**src/rtl/cpu_pkg.sv**
```systemverilog
// Shared CPU definitions: default widths, opcode encodings and the fetch FSM state type.
package cpu_pkg;

  localparam int unsigned ADDR_W  = 8;
  localparam int unsigned DATA_W  = 16;
  localparam int unsigned TIMEOUT = 15;

  // Opcodes occupy the top nibble of an instruction word.
  localparam logic [3:0] P_NOOP  = 4'h0;
  localparam logic [3:0] P_LOAD  = 4'h1;
  localparam logic [3:0] P_STORE = 4'h2;
  localparam logic [3:0] P_ADD   = 4'h3;
  localparam logic [3:0] P_SUB   = 4'h4;
  localparam logic [3:0] P_HALT  = 4'hF;

  // Full instruction word for a no-op, loaded into IR when a fetch is aborted.
  localparam logic [DATA_W-1:0] NOOP_WORD = {P_NOOP, 12'h000};

  typedef enum logic {
    IDLE = 1'b0,
    WAIT = 1'b1
  } fetch_state_t;

endpackage

```
**src/rtl/instr_fetch_unit_if.sv**
```systemverilog
// Instruction-memory read bus.
//   master (fetch unit): drives IM_ADDR, IM_RD_EN; receives IM_RDATA, IM_VALID
//   slave  (memory)    : the reverse
interface instr_fetch_unit_if import cpu_pkg::*; #(
  parameter int unsigned AW = ADDR_W,
  parameter int unsigned DW = DATA_W
) ();

  logic [AW-1:0] IM_ADDR;
  logic          IM_RD_EN;
  logic [DW-1:0] IM_RDATA;
  logic          IM_VALID;

  modport master (output IM_ADDR, IM_RD_EN, input IM_RDATA, IM_VALID);
  modport slave  (input IM_ADDR, IM_RD_EN, output IM_RDATA, IM_VALID);

endinterface

```
**src/rtl/pc_reg.sv**
```systemverilog
// Program counter with clear-over-increment priority and modulo-2^W wrap.
//   Clock, Reset : clock, synchronous active-high reset
//   clr          : load 0 (wins over inc)
//   inc          : advance by one, wrapping silently
//   pc           : current count
module pc_reg import cpu_pkg::*; #(
  parameter int unsigned W = ADDR_W
) (
  input  logic         Clock,
  input  logic         Reset,
  input  logic         clr,
  input  logic         inc,
  output logic [W-1:0] pc
);

  always_ff @(posedge Clock) begin
    if (Reset || clr) pc <= '0;
    else if (inc)     pc <= pc + W'(1);
  end

endmodule

```
**src/rtl/instr_fetch_unit.sv**
```systemverilog
// Instruction fetch unit: owns PC and IR, fetches the word at PC from a
// variable-latency instruction memory on each IR_LD.
//   Clock, Reset       : clock, synchronous active-high reset
//   PC_CLR, PC_IC      : clear / increment PC (clear also aborts a fetch)
//   IR_LD              : fetch request pulse
//   IR, IR_READY       : instruction register and its fresh-word level flag
//   BUSY               : fetch in flight
//   PC                 : program counter
//   FETCH_ERR          : sticky fetch-timeout flag
//   im                 : instruction-memory read bus (master side)
// Optional feature: define FETCH_TIMEOUT_EN to abort fetches after TIMEOUT
// wait cycles with a no-op in IR and FETCH_ERR set; otherwise fetches wait
// indefinitely and FETCH_ERR is tied low.
module instr_fetch_unit import cpu_pkg::*; #(
  parameter int unsigned ADDR_W  = cpu_pkg::ADDR_W,
  parameter int unsigned DATA_W  = cpu_pkg::DATA_W
`ifdef FETCH_TIMEOUT_EN
  ,
  parameter int unsigned TIMEOUT = cpu_pkg::TIMEOUT
`endif
) (
  input  logic              Clock,
  input  logic              Reset,
  input  logic              PC_CLR,
  input  logic              PC_IC,
  input  logic              IR_LD,
  output logic [DATA_W-1:0] IR,
  output logic              IR_READY,
  output logic              BUSY,
  output logic [ADDR_W-1:0] PC,
  output logic              FETCH_ERR,
  instr_fetch_unit_if.master im
);

  fetch_state_t      state_q, state_d;
  logic [DATA_W-1:0] ir_d;
  logic              ready_d;
  logic [ADDR_W-1:0] addr_q, addr_d;
  logic              rd_en_q, rd_en_d;

`ifdef FETCH_TIMEOUT_EN
  localparam int unsigned CNT_W = $clog2(TIMEOUT + 1);
  logic [CNT_W-1:0] cnt_q, cnt_d;
  logic             err_d;
`endif

  pc_reg #(.W(ADDR_W)) u_pc (
    .Clock (Clock),
    .Reset (Reset),
    .clr   (PC_CLR),
    .inc   (PC_IC),
    .pc    (PC)
  );

  assign im.IM_ADDR  = addr_q;
  assign im.IM_RD_EN = rd_en_q;

  // State and registered outputs.
  always_ff @(posedge Clock) begin
    if (Reset) begin
      state_q  <= IDLE;
      IR       <= '0;
      IR_READY <= 1'b0;
      BUSY     <= 1'b0;
      addr_q   <= '0;
      rd_en_q  <= 1'b0;
`ifdef FETCH_TIMEOUT_EN
      cnt_q     <= '0;
      FETCH_ERR <= 1'b0;
`endif
    end else begin
      state_q  <= state_d;
      IR       <= ir_d;
      IR_READY <= ready_d;
      BUSY     <= (state_d == WAIT);
      addr_q   <= addr_d;
      rd_en_q  <= rd_en_d;
`ifdef FETCH_TIMEOUT_EN
      cnt_q     <= cnt_d;
      FETCH_ERR <= err_d;
`endif
    end
  end

`ifndef FETCH_TIMEOUT_EN
  assign FETCH_ERR = 1'b0;
`endif

  // Next-state and next-output logic; PC_CLR overrides everything.
  always_comb begin
    state_d = state_q;
    ir_d    = IR;
    ready_d = IR_READY;
    addr_d  = addr_q;
    rd_en_d = rd_en_q;
`ifdef FETCH_TIMEOUT_EN
    cnt_d   = cnt_q;
    err_d   = FETCH_ERR;
`endif

    if (PC_CLR) begin
      state_d = IDLE;
      rd_en_d = 1'b0;
      ready_d = 1'b0;
`ifdef FETCH_TIMEOUT_EN
      err_d   = 1'b0;
`endif
    end else begin
      unique case (state_q)
        IDLE: begin
          if (IR_LD) begin
            addr_d  = PC;
            rd_en_d = 1'b1;
            ready_d = 1'b0;
            state_d = WAIT;
`ifdef FETCH_TIMEOUT_EN
            cnt_d   = '0;
`endif
          end
        end
        WAIT: begin
          if (im.IM_VALID) begin
            ir_d    = im.IM_RDATA;
            rd_en_d = 1'b0;
            ready_d = 1'b1;
            state_d = IDLE;
          end
`ifdef FETCH_TIMEOUT_EN
          // Abort on the TIMEOUT-th consecutive wait cycle; real data above wins.
          else if (cnt_q == CNT_W'(TIMEOUT - 1)) begin
            ir_d    = DATA_W'(NOOP_WORD);
            rd_en_d = 1'b0;
            ready_d = 1'b1;
            err_d   = 1'b1;
            state_d = IDLE;
          end else begin
            cnt_d   = cnt_q + CNT_W'(1);
          end
`endif
        end
        default: state_d = IDLE;
      endcase
    end
  end

endmodule

```
**src/flat_wrapper.sv**
```systemverilog
// flat-port wrapper written by rule: the top's interface ports become plain ports
module instr_fetch_unit_flat import cpu_pkg::*;
#(
  parameter int unsigned ADDR_W  = cpu_pkg::ADDR_W,
  parameter int unsigned DATA_W  = cpu_pkg::DATA_W

)
  (Clock, Reset, PC_CLR, PC_IC, IR_LD, IR, IR_READY, BUSY, PC, FETCH_ERR, im_IM_ADDR, im_IM_RD_EN, im_IM_RDATA, im_IM_VALID);
  instr_fetch_unit_if im_i ();
  input  logic Clock;
  input  logic Reset;
  input  logic PC_CLR;
  input  logic PC_IC;
  input  logic IR_LD;
  output logic [DATA_W-1:0] IR;
  output logic IR_READY;
  output logic BUSY;
  output logic [ADDR_W-1:0] PC;
  output logic FETCH_ERR;
  output wire logic [$bits(im_i.IM_ADDR)-1:0] im_IM_ADDR;
  output wire logic [$bits(im_i.IM_RD_EN)-1:0] im_IM_RD_EN;
  input wire logic [$bits(im_i.IM_RDATA)-1:0] im_IM_RDATA;
  input wire logic [$bits(im_i.IM_VALID)-1:0] im_IM_VALID;
  assign im_IM_ADDR = im_i.IM_ADDR;
  assign im_IM_RD_EN = im_i.IM_RD_EN;
  assign im_i.IM_RDATA = im_IM_RDATA;
  assign im_i.IM_VALID = im_IM_VALID;
  instr_fetch_unit #(.ADDR_W(ADDR_W), .DATA_W(DATA_W)) u_core (.Clock(Clock), .Reset(Reset), .PC_CLR(PC_CLR), .PC_IC(PC_IC), .IR_LD(IR_LD), .IR(IR), .IR_READY(IR_READY), .BUSY(BUSY), .PC(PC), .FETCH_ERR(FETCH_ERR), .im(im_i));
endmodule
```
**config.mk**
```make
export PLATFORM = asap7
export DESIGN_NAME = instr_fetch_unit_flat
export DESIGN_NICKNAME = d
export VERILOG_FILES = /design/src/rtl/cpu_pkg.sv /design/src/rtl/instr_fetch_unit_if.sv /design/src/rtl/pc_reg.sv /design/src/rtl/instr_fetch_unit.sv /design/src/flat_wrapper.sv
export SDC_FILE = /design/constraint.sdc
export NUM_CORES = 1
export LEC_CHECK = 0
export ABC_AREA = 1
export ABC_CLOCK_PERIOD_IN_PS = 178
export BUFFER_PORTS_ARGS = -buffer_cell BUFx2_ASAP7_75t_R
export CORE_MARGIN = 0.75
export CORE_UTILIZATION = 52
export CORNER = BC
export CTS_CLUSTER_DIAMETER = 30
export DETAILED_ROUTE_END_ITERATION = 8
export PLACE_DENSITY = 0.81
export SYNTH_ARGS = -nofsm -noshare
export SYNTH_HDL_FRONTEND = slang
export SYNTH_SLANG_ARGS = --single-unit
```
**constraint.sdc**
```tcl
# times in ps, capacitances in fF
create_clock -name Clock -period 178 [get_ports Clock]
set_clock_uncertainty 10 [all_clocks]
set_input_delay 8.9 -clock Clock [delete_from_list [all_inputs] [get_ports Clock]]
set_output_delay 8.9 -clock Clock [all_outputs]
set_load 1 [all_outputs]
```
==> results of run 1 <==
==> power groups by stage <==
stage | registers [W] | logic [W] | clock network [W]
CTS | 0.000310 | 0.0000802 | 0.000254
global route | 0.000311 | 0.0000849 | 0.000265
detailed placement | 0.000322 | 0.0000597 | 0
floorplan | 0.000322 | 0.0000382 | 0
global placement | 0.000322 | 0.0000597 | 0
finish | 0.000310 | 0.0000804 | 0.000253
==> what timing repair did <==
item	CTS	global route
hold buffers	43	0
endpoints found under the hold margin	32	0
setup endpoints to repair	0	0
gates resized for setup	0	0
==> placed cells by master, fill, tap and decap left out <==
master | Yosys | routed
INVx1 | 38 | 38
AND3x1 | 2 | 2
AOI211x1 | 9 | 9
INVx4 | 1 | 1
NAND2x1 | 7 | 7
BUFx3 | 1 | 2
OA211x2 | 2 | 2
OAI21x1 | 2 | 2
TIELOx1 | 1 | 1
BUFx6f | 2 | 1
AND4x1 | 1 | 1
AND2x4 | 4 | 4
DFFHQNx1 | 35 | 35
AO21x1 | 1 | 1
NOR2x1 | 30 | 30
NAND3x1 | 1 | 1
INVx2 | 2 | 2
BUFx12 | 0 | 3
NOR2x2 | 1 | 1
NAND2x2 | 2 | 2
OA21x2 | 23 | 23
AOI21x1 | 3 | 3
AND2x2 | 14 | 14
BUFx2 | 2 | 104
==> critical path, cell delays in order, from the launching register on <==
cell,delay (ps)
DFFHQNx1,51
INVx4,9
NAND2x2,12
NOR2x2,10
BUFx6f,20
AOI21x1,12
BUFx2,14
OA21x2,15
==> logic make-up after synthesis <==
kind of cell	after synthesis
and+or+nand+nor	62
buffers and inverters	48
AOI/OAI and AO/OA	40
DFF	35
other	1
==> through the flow <==
stage	instances	worst slack [ps]	total power, W	util [%]	hold slack (ps)
6_report	337	10.27	0.0006434	75.74	0.9595
5_1_grt	337	7.488	0.0006613	75.74	1.912
3_3_place_gp	286	24.22	0.0003820	66.06	22.90
2_1_floorplan	186	27.78	0.0003600	-	5.701
4_1_cts	337	14.54	0.0006451	75.74	0.9726
3_5_place_dp	286	21.30	0.0003821	66.06	22.81
==> path summary, 6_finish.rpt <==
kind,depth (start not counted),endpoint
max,7,u_core.IR[10]
min,5,u_core.IR_READY
min reg2reg,1,u_core.im.IM_ADDR[0]
max reg2reg,7,u_core.IR[10]
==> layout make-up <==
| type | instances | area, um2 |
|---|---|---|
| multi-input cells | 102 | 10.75 |
| fillers | 222 | 10.53 |
| flip-flops and latches | 35 | 10.21 |
| repair buffers | 102 | 7.538 |
| inverters | 41 | 1.866 |
| well taps | 48 | 1.400 |
| clock buffers | 8 | 1.064 |
| tie cells | 1 | 0.04374 |
==> metal layers <==
layer | GRT usage (%) | vias up | wire length, um
M7 | 0 | - | 0
M6 | 0 | 0 | 0
M5 | 3.756 | 0 | 25
M4 | 3.690 | 39 | 37
M3 | 16.88 | 95 | 205
M2 | 18.12 | 900 | 161
M1 | - | 767 | -
==> summary.md, run 1 <==
| Metric | Value |
|---|---|
| First-pass GRT wire length | `751 um` |
| Critical Path RT | `199 ps` |
| R2r startpoint | `u_core.BUSY` |
| Iter 0 DRT Violations | `1` |
| Tightest Pin Transition | `75.21 ps` |
| Die width | `8.239 um` |
| Reg-to-reg slack, setup | `10 ps` |
| Worst EP arrival | `189 ps` |
| Total wire length | `430 um` |
| Vias in the first global route | `1867` |
| Post-synthesis xor/xnor area fraction | `0%` |
| Clock buffer count from CTS | `5` |
| Yosys cell types | `24` |
| Die H | `8.239 um` |
| CTS tree | `done` |
| Largest net degree at the start of global routing | `25` |
| Vias | `1801` |
| Placed instance area | `28.66 um2` |
| GRT Resource Usage Total | `8.699%` |
| Initial Util | `54.44%` |
| Final setup viols | `0` |
| Synth top cells by count | `38 x INVx1, 35 x DFFHQNx1, 30 x NOR2x1, 23 x OA21x2, 14 x AND2x2` |
| Final net count | `310` |
| Startpoint types | `flop` |
| Clk slew on worst S/H paths | `25 ps` |
| Sequential share of power | `48.3%` |
| Syn Std Cell Area | `23.62 um2` |
| Most common cell in the netlist | `INVx1` |
| Mapped Cells | `186` |
| Rows | `24` |
| Area Growth Syn to Fin | `39.13%` |
| First-pass DRT Iterations | `2` |
| Worst-Skew Late Latency | `38 ps` |
| Fraction of layout cells with a size suffix above 1 | `55.02%` |
| Headroom to the max-slew limit | `76.50%` |
| Adder-Cell Fraction of Synth Area | `0%` |
| Clk sink count | `35` |
| Fmax | `5962 MHz` |
| Simple-gate portion of the synthesized area | `25.06%` |
| CP Capture Type | `flop` |
| Comb power frac | `12.5%` |
| Clk root buf | `BUFx2` |
| Top Ports | `58` |
| Dpl hpwl | `292.7 um` |
| DIE AREA | `67.88 um2` |
| Net Switching | `0.0001427 W` |
| Synth top area cells | `DFFHQNx1 43%, NOR2x1 11%, OA21x2 9.9%, INVx1 7.0%, AOI211x1 6.7%` |
| Post-synthesis compound-gate area fraction | `20.43%` |
| Final Cycle Share | `94.23%` |
| Status | `completed` |
| Min Tclk post-route | `167.7 ps` |
| Design area | `32.86 um2` |
| Number of flip-flops in the largest register | `16` |
| Internal power | `0.0005006 W` |
| Leak Pwr | `20.18 nW` |
| Largest family of logic cells by synthesized area | `simple AND/OR/NAND/NOR gates` |
| Crit Path Class | `flop to flop` |
| Top cell type's share of synthesized area | `43.21%` |
| Fin. Hold Viols | `0` |
| N_diodes | `0` |
| Maxcap violations | `0` |
| Seq/Total Area, Yosys | `43.21%` |
| CTS max path bufs | `2` |
| Post-CTS Setup Repair Bufs | `0` |
| FFs w/ async S/R, synth | `0%` |
| Core footprint | `43.39 um2` |
| Critical Path Start | `u_core.BUSY` |
| Crit-path max FO | `24` |
| Min-delay worst type | `input port to flop` |
| Largest area contributor in the netlist | `DFFHQNx1` |
| Yosys warnings | `1` |
| Yosys reg bits | `35` |
| Switching Fraction | `22.18%` |
| Hold_sp | `im_IM_VALID` |
| WL/cell | `1.276 um` |
| IO Port Bufs | `56` |
| Routed Antenna Nets | `0` |
| H-tree levels | `2` |
| Peak VDD IR | `4.592 mV` |
| RSZ-0062 raised after global routing | `no` |
| Max-slew violation count | `0` |
| Setup_tns | `0 ps` |
| Post-synth net total | `208` |
| Avg Inst Size Synth | `0.1270 um2` |
| Power Density | `19580 nW/um2` |
| Final global-route overflow total | `0` |
| Clock group share of total power | `39.2%` |
| Synth Flop Type | `DFFHQNx1` |
| Via/cell ratio | `5.344` |
| Drt drc | `0` |
| GP Congestion | `0.5171` |
Power figures use the tool's default switching activity.
==> run 2: changes to the inputs <==
--- a/config.mk
+++ b/config.mk
@@ -9,11 +9,13 @@
 export ABC_CLOCK_PERIOD_IN_PS = 178
 export BUFFER_PORTS_ARGS = -buffer_cell BUFx2_ASAP7_75t_R
 export CORE_MARGIN = 0.75
-export CORE_UTILIZATION = 52
+export CORE_UTILIZATION = 53
 export CORNER = BC
 export CTS_CLUSTER_DIAMETER = 30
 export DETAILED_ROUTE_END_ITERATION = 8
 export PLACE_DENSITY = 0.81
 export SYNTH_ARGS = -nofsm -noshare
 export SYNTH_HDL_FRONTEND = slang
+export SYNTH_HIERARCHICAL = 1
+export SYNTH_MINIMUM_KEEP_SIZE = 0
 export SYNTH_SLANG_ARGS = --single-unit
==> run 2 against run 1 <==
  * Critical path type unchanged
  * Wire length rose by 15%
  * Clock power fell by 33%
  * Largest cell class unchanged
  * Worst setup slack got worse by 0.52 ps
  * Area after synthesis rose by 13%
  * Core utilization fell by 2.3 points
  * Sequential share of layout area fell by 3.1 points
  * Die area rose by 9.2%
  * Global-route usage rose by 0.11 points
  * Combinational power rose by 11%
  * Largest power group unchanged
  * Critical path depth fell by 1
  * Final cell count rose by 7.4%
  * First-iteration DRC count rose to 7.0 times the previous value
==> summary.md, run 2 <==
| Metric | Value |
|---|---|
| Critical Path RT | `198 ps (about the same)` |
| Vias in the first global route | `2050 (+9.8%)` |
| Largest area contributor in the netlist | `DFFHQNx1` |
| CP max stage delay | `50 ps (about the same)` |
| Via/cell ratio | `5.453 (+2.0%)` |
| Dpl hpwl | `334.4 um (+14%)` |
| Clk root buf | `BUFx2` |
| Synth top area cells | `DFFHQNx1 38%, AOI21x1 12%, OAI21x1 11%, NAND3x1 9.6%, INVx1 5.2%` |
| Headroom to the max-slew limit | `72.29% (-4.2 points)` |
| Worst path bufs/invs | `3 (unchanged)` |
| Min Tclk post-route | `168.3 ps (+0.5186 ps)` |
| Min-delay worst type | `input port to flop` |
| RSZ-0062 raised after global routing | `no` |
| Syn Std Cell Area | `26.80 um2 (+13%)` |
| Hold endpoint | `u_core/im.IM_ADDR[0]` |
| M4 WL | `40 um (+8.1%)` |
| Tightest Pin Transition | `88.66 ps (+13.45 ps)` |
| Pre-CTS setup slack | `21.87 ps (+0.5669 ps)` |
| Avg Inst Size Synth | `0.1381 um2 (+8.8%)` |
| Post-CTS Setup Repair Bufs | `0 (unchanged)` |
| Die width | `8.610 um (+4.5%)` |
| DIE AREA | `74.13 um2 (+9.2%)` |
| Die H | `8.610 um (+4.5%)` |
| Clk slew on worst S/H paths | `22 ps (-3 ps)` |
| Number of flip-flops in the largest register | `16 (unchanged)` |
| CTS tree | `done` |
| Startpoint types | `flop` |
| WL/cell | `1.370 um (+7.4%)` |
| Tot Pwr | `0.0005603 W (-13%)` |
| CP Capture Type | `flop` |
| Iter 0 DRT Violations | `7 (+6)` |
| Core footprint | `49.66 um2 (+14%)` |
| Clk sink count | `35 (unchanged)` |
| Most common cell in the netlist | `DFFHQNx1` |
| IO Port Bufs | `56 (unchanged)` |
| Worst-Skew Late Latency | `38 ps (about the same)` |
| Final global-route overflow total | `0 (unchanged)` |
| Yosys warnings | `34 (+33)` |
| Post-synth net total | `216 (+3.8%)` |
| Synth Flop Type | `DFFHQNx1` |
| First-pass GRT wire length | `850 um (+13%)` |
| Initial Util | `53.96% (-0.47 points)` |
| Power Density | `15360 nW/um2 (-22%)` |
| Total wire length | `496 um (+15%)` |
| Final net count | `331 (+6.8%)` |
| Worst path slowest cell | `DFFHQNx1` |
| Synth top cells by count | `35 x DFFHQNx1, 32 x INVx1, 27 x AOI21x1, 26 x OAI21x1, 16 x NAND3x1` |
| GRT Resource Usage Total | `8.814% (+0.11 points)` |
| Top cell type's share of synthesized area | `38.08% (-5.1 points)` |
| Slack of the critical path | `9.749 ps (-0.5185 ps)` |
| Crit Path Class | `flop to flop` |
| CP cell instances | `BUFx3 -> INVx5 -> NAND2x2 -> OAI21x1 -> AOI21x1 -> BUFx2` |
| GP Congestion | `0.5251 (+1.5%)` |
| Status | `completed` |
| Vias | `1974 (+9.6%)` |
| Fmax | `5943 MHz (-0.31%)` |
| Max-slew violation count | `0 (unchanged)` |
| Largest net degree at the start of global routing | `26 (+4.0%)` |
| Routed Antenna Nets | `0 (unchanged)` |
| Dpl cells | `297 (+3.8%)` |
| Hold_sp | `Reset` |
| WL M2 | `170 um (+5.6%)` |
| FFs w/ async S/R, synth | `0% (unchanged)` |
| Final Cycle Share | `94.52% (+0.29 points)` |
| Mapped Cells | `194 (+4.3%)` |
| FF-to-FF path depth | `6 (-1)` |
| Leak Pwr | `22.37 nW (+11%)` |
| Seq/Total Area, Yosys | `38.08% (-5.1 points)` |
| H-tree levels | `2 (unchanged)` |
| Crit-path leading delay family | `flip-flops` |
| Yosys reg bits | `35 (unchanged)` |
| Top Ports | `58 (unchanged)` |
| Area Growth Syn to Fin | `36.07%` |
| N_diodes | `0 (unchanged)` |
| Final core occ | `73.43% (-2.3 points)` |
| Most common cell after layout, fill and taps aside | `BUFx2` |
| Worst reg2reg endpoint | `u_core/IR[13]` |
| Maxcap violations | `0 (unchanged)` |
| Yosys cell types | `26 (+8.3%)` |
| Min-Delay Path Depth | `4 (-1)` |
| M3 WL post-DR | `260 um (+27%)` |
| Cell Count, Final, Fillers Out | `362 (+7.4%)` |
| Fin. Hold Viols | `0 (unchanged)` |
| Final setup viols | `0 (unchanged)` |
| Setup_tns | `0 ps (unchanged)` |
| Fillcell total | `251 (+13%)` |
| Peak VDD IR | `3.585 mV (-22%)` |
| Fraction of layout cells with a size suffix above 1 | `48.06% (-7.0 points)` |
| CTS max path bufs | `2 (unchanged)` |
| Reg-to-reg slack, setup | `10 ps (about the same)` |
| Clock buffer count from CTS | `5 (unchanged)` |
| Worst EP arrival | `188 ps (about the same)` |
| Rows | `26 (+8.3%)` |
| First-pass DRT Iterations | `3 (+1)` |
| Most frequent cells in the layout | `119 x BUFx2, 35 x DFFHQNx1, 32 x INVx1` |
| Crit-path max FO | `17 (-29%)` |
| Drt drc | `0 (unchanged)` |
| R2r startpoint | `u_core/state_q` |
==> run 2: changes by cell type after synthesis, sizes merged, moves of 2 or more <==
| cell | previous run | this run |
|---|---|---|
| OA21 | 23 | 3 |
| OA211 | 2 | 0 |
| NAND2 | 9 | 14 |
| AOI21 | 3 | 27 |
| NOR2 | 31 | 9 |
| NAND3 | 1 | 17 |
| BUF | 7 | 11 |
| AND2 | 18 | 1 |
| NOR3 | 0 | 2 |
| AOI211 | 9 | 2 |
| OAI21 | 2 | 26 |
==> run 2: per-layer routing <==
layer / part of all wire (%) / GRT usage (%)
M2: 34 / 16.86
M3: 52 / 18.92
M4: 8.1 / 3.460
M5: 4.8 / 3.406
M6: 0 / 0
M7: 0 / 0
==> run 2: worst max path at each step <==
stage | startpoint | end | slack, ps | cells past startpoint
floorplan | u_core/state_q | u_core/IR[12] | 28 | 4
global placement | u_core/state_q | u_core/IR_READY | 23 | 5
detailed placement | u_core/state_q | u_core/IR_READY | 22 | 5
CTS | u_core/state_q | u_core/IR[9] | 13 | 6
global route | u_core/state_q | u_core/IR[14] | 6 | 6
finish | u_core/state_q | u_core/IR[13] | 10 | 6
==> run 2: timing repair <==
item                                   4_1_cts  5_1_grt
endpoints found under the hold margin       34        0
resized for setup                            0        0
hold buffers                                57        0
==> run 2: through the flow <==
step	instance area (um2)	hold WS (ps)
CTS	36.46	1.881
finish	36.46	2.242
global route	36.46	1.994
floorplan	26.80	4.472
global placement	31.64	19.13
detailed placement	31.64	19.36
==> run 2: cell type report <==
class,count,area [um2],share of cell area [%]
Multi-Input combinational cell,107,13.15,36.07
Tie cell,1,0.04374,0.1200
Clock buffer,8,0.6707,1.839
Inverter,40,1.997,5.478
Timing Repair Buffer,119,8.879,24.35
Sequential cell,35,10.21,27.99
Tap cell,52,1.516,4.158
==> run 2: report_power, final <==
part           switching, W  internal [W]
Combinational     0.0000503     0.0000389
Sequential       0.00000227      0.000299
Clock             0.0000980     0.0000718
==> run 2: logic make-up after synthesis <==
family	synth area share, %
buf+inv	12.68
flops	38.08
simple gates	22.85
other cells	0.1632
compound gates	26.22
==> run 2: worst register-to-register path, stage by stage, from the launching register on <==
cell and delay, ps:
DFFHQNx1 50, BUFx3 21, INVx5 6, NAND2x2 32, OAI21x1 18, AOI21x1 10, BUFx2 15
==> run 3: changes to the inputs <==
--- a/config.mk
+++ b/config.mk
@@ -8,6 +8,7 @@
 export ABC_AREA = 1
 export ABC_CLOCK_PERIOD_IN_PS = 178
 export BUFFER_PORTS_ARGS = -buffer_cell BUFx2_ASAP7_75t_R
+export CORE_ASPECT_RATIO = 0.5
 export CORE_MARGIN = 0.75
 export CORE_UTILIZATION = 53
 export CORNER = BC
==> run 3 against run 2 <==
  * Final cell count is 9.1% lower
  * Sequential power is essentially flat
  * Critical path type unchanged
  * Non-clock buffer count decreased by 15
==> summary.md, run 3 (synthesis results as in run 2) <==
| Metric | Value |
|---|---|
| Status | `completed` |
| Iter 0 DRT Violations | `23 (+16)` |
| Clock group share of total power | `26.1% (-4.2 points)` |
| Most common cell after layout, fill and taps aside | `BUFx2` |
| Internal power | `0.0003816 W (-6.9%)` |
| Area Growth Syn to Fin | `29.11%` |
| CP cell instances | `NAND2x1 -> BUFx3 -> OAI21x1 -> AOI21x1 -> BUFx2` |
| Initial Util | `54.90% (+0.93 points)` |
| Vias | `1965 (-0.46%)` |
| Tightest Pin Transition | `92.22 ps (+3.562 ps)` |
| Headroom to the max-slew limit | `71.18% (-1.1 points)` |
| Leak Pwr | `20.97 nW (-6.3%)` |
| Crit-path max FO | `8 (-9)` |
| Core footprint | `48.81 um2 (-1.7%)` |
| Min-Delay Path Depth | `5 (+1)` |
| Placed instance area | `31.03 um2 (-1.9%)` |
| GP Congestion | `0.5215 (-0.69%)` |
| Die H | `6.528 um (-24%)` |
| WL/cell | `1.413 um (+3.2%)` |
| Dpl hpwl | `331.3 um (-0.93%)` |
| Comb power frac | `16.4% (+0.5 points)` |
| Maxcap violations | `0 (unchanged)` |
| Design area | `34.60 um2 (-5.1%)` |
| GRT Resource Usage Total | `7.952% (-0.86 points)` |
| Hold_sp | `PC_IC` |
| Total wire length | `465 um (-6.3%)` |
| Worst path slowest cell | `DFFHQNx1` |
| Min Tclk post-route | `171.2 ps (+2.998 ps)` |
| H-tree levels | `2 (unchanged)` |
| Crit Path Class | `flop to flop` |
| Most frequent cells in the layout | `105 x BUFx2, 35 x DFFHQNx1, 32 x INVx1` |
| Clock buffer count from CTS | `5 (unchanged)` |
| Clk slew on worst S/H paths | `21 ps (about the same)` |
| CTS max path bufs | `2 (unchanged)` |
| Seq. cell area | `10.21 um2 (unchanged)` |
| CP Capture Type | `flop` |
| Setup_tns | `0 ps (unchanged)` |
| Routed Antenna Nets | `0 (unchanged)` |
| Final Cycle Share | `96.21% (+1.7 points)` |
| Clk sink count | `35 (unchanged)` |
| Switching Fraction | `27.36% (+0.48 points)` |
| Rows | `18 (-31%)` |
| DIE AREA | `75.44 um2 (+1.8%)` |
| Number of flip-flops in the largest register | `16 (unchanged)` |
| Reg-to-reg slack, setup | `7 ps (-3 ps)` |
| Fmax | `5839 MHz (-1.8%)` |
| Fin. Hold Viols | `0 (unchanged)` |
| R2r startpoint | `u_core/state_q` |
| Worst EP arrival | `193 ps (+4 ps)` |
| Max-slew violation count | `0 (unchanged)` |
| Final setup viols | `0 (unchanged)` |
| IO Port Bufs | `56 (unchanged)` |
| Final net count | `316 (-4.5%)` |
| First-pass GRT wire length | `790 um (-7.1%)` |
| Hold endpoint | `u_core/u_pc/pc[0]` |
| Critical Path RT | `199 ps (about the same)` |
| Power Density | `15180 nW/um2 (-1.2%)` |
| Post-CTS Setup Repair Bufs | `0 (unchanged)` |
| CP max stage delay | `59 ps (+8 ps)` |
| N_diodes | `0 (unchanged)` |
| RSZ-0062 raised after global routing | `no` |
| Sequential share of power | `57.4% (+3.7 points)` |
| First-pass DRT Iterations | `2 (-1)` |
| Top Ports | `58 (unchanged)` |
| Final global-route overflow total | `0 (unchanged)` |
| Drt drc | `0 (unchanged)` |
| Via/cell ratio | `5.973 (+9.5%)` |
| Min-delay worst type | `input port to flop` |
| Multi-input logic area | `13.15 um2 (unchanged)` |
| Net Switching | `0.0001437 W (-4.6%)` |
| Die width | `11.56 um (+34%)` |
| Worst-Skew Late Latency | `37 ps (about the same)` |
| Fillcell total | `268 (+6.8%)` |
| Peak VDD IR | `7.688 mV (+110%)` |
| Clk root buf | `BUFx2` |
| Startpoint types | `flop` |
| Fraction of layout cells with a size suffix above 1 | `45.05% (-3.0 points)` |
| Largest net degree at the start of global routing | `19 (-27%)` |
| Min Hold Slack | `1.863 ps (-0.3792 ps)` |
| Vias in the first global route | `1991 (-2.9%)` |
| CTS tree | `done` |
| Worst reg2reg endpoint | `u_core/im.IM_ADDR[1]` |
| FF-to-FF path depth | `5 (-1)` |
run 3: changes by cell type in the layout (fill, tap and decap cells not counted), sizes merged:
cell / change
BUF: -17
run 3: stage by stage:
stage,worst slack [ps],power [W],cells,utilization [%]
4_1_cts,7.094,0.0005269,329,70.88
6_report,6.750,0.0005253,329,70.88
2_1_floorplan,27.64,0.0003631,194,-
3_5_place_dp,16.36,0.0003801,280,63.56
3_3_place_gp,20.05,0.0003795,280,63.56
5_1_grt,2.700,0.0005383,329,70.88
run 3: final cells by class:
class / count / area share, %
Timing Repair Buffer: 104 / 22.29
Multi-Input combinational cell: 107 / 38.01
Tie cell: 1 / 0.1264
Inverter: 40 / 5.773
Tap cell: 36 / 3.034
Sequential cell: 35 / 29.50
Clock buffer: 6 / 1.264
run 3: what timing repair did:
action                    4_1_cts  5_1_grt
gates resized for setup         0        0
hold endpoints to repair       31        0
hold buffers                   43        0
run 3: power groups by stage:
stage	clock, W	sequential (W)	combinational (W)
2_1_floorplan	0	0.000314	0.0000495
3_3_place_gp	0	0.000314	0.0000658
3_5_place_dp	0	0.000314	0.0000663
4_1_cts	0.000139	0.000302	0.0000863
5_1_grt	0.000146	0.000302	0.0000902
6_report	0.000137	0.000302	0.0000864
run 3: critical path: cells and delay by family, from the launching register on:
| kind | cells | cell delay, ps |
|---|---|---|
| buffers and inverters | 2 | 42 |
| AOI/OAI and AO/OA | 2 | 19 |
| and+or+nand+nor | 1 | 35 |
| DFF | 1 | 59 |
run 3: worst max path at each step:
stage / depth (start not counted) / startpoint / slack, ps / to
2_1_floorplan: 4 / u_core/state_q / 28 / u_core/IR[12]
3_3_place_gp: 3 / u_core/state_q / 20 / u_core/IR[10]
3_5_place_dp: 3 / u_core/state_q / 16 / u_core/IR[2]
4_1_cts: 5 / u_core/state_q / 7 / u_core/im.IM_ADDR[1]
5_1_grt: 5 / u_core/state_q / 3 / u_core/im.IM_ADDR[1]
6_report: 5 / u_core/state_q / 7 / u_core/im.IM_ADDR[1]
run 3: per-layer routing:
metal	vias to the layer above	routed length (um)	GRT usage, %
M7	-	0	0
M6	0	0	0
M5	0	31	3.626
M4	44	33	2.593
M3	95	231	16.97
M2	1017	168	15.58
M1	809	-	-
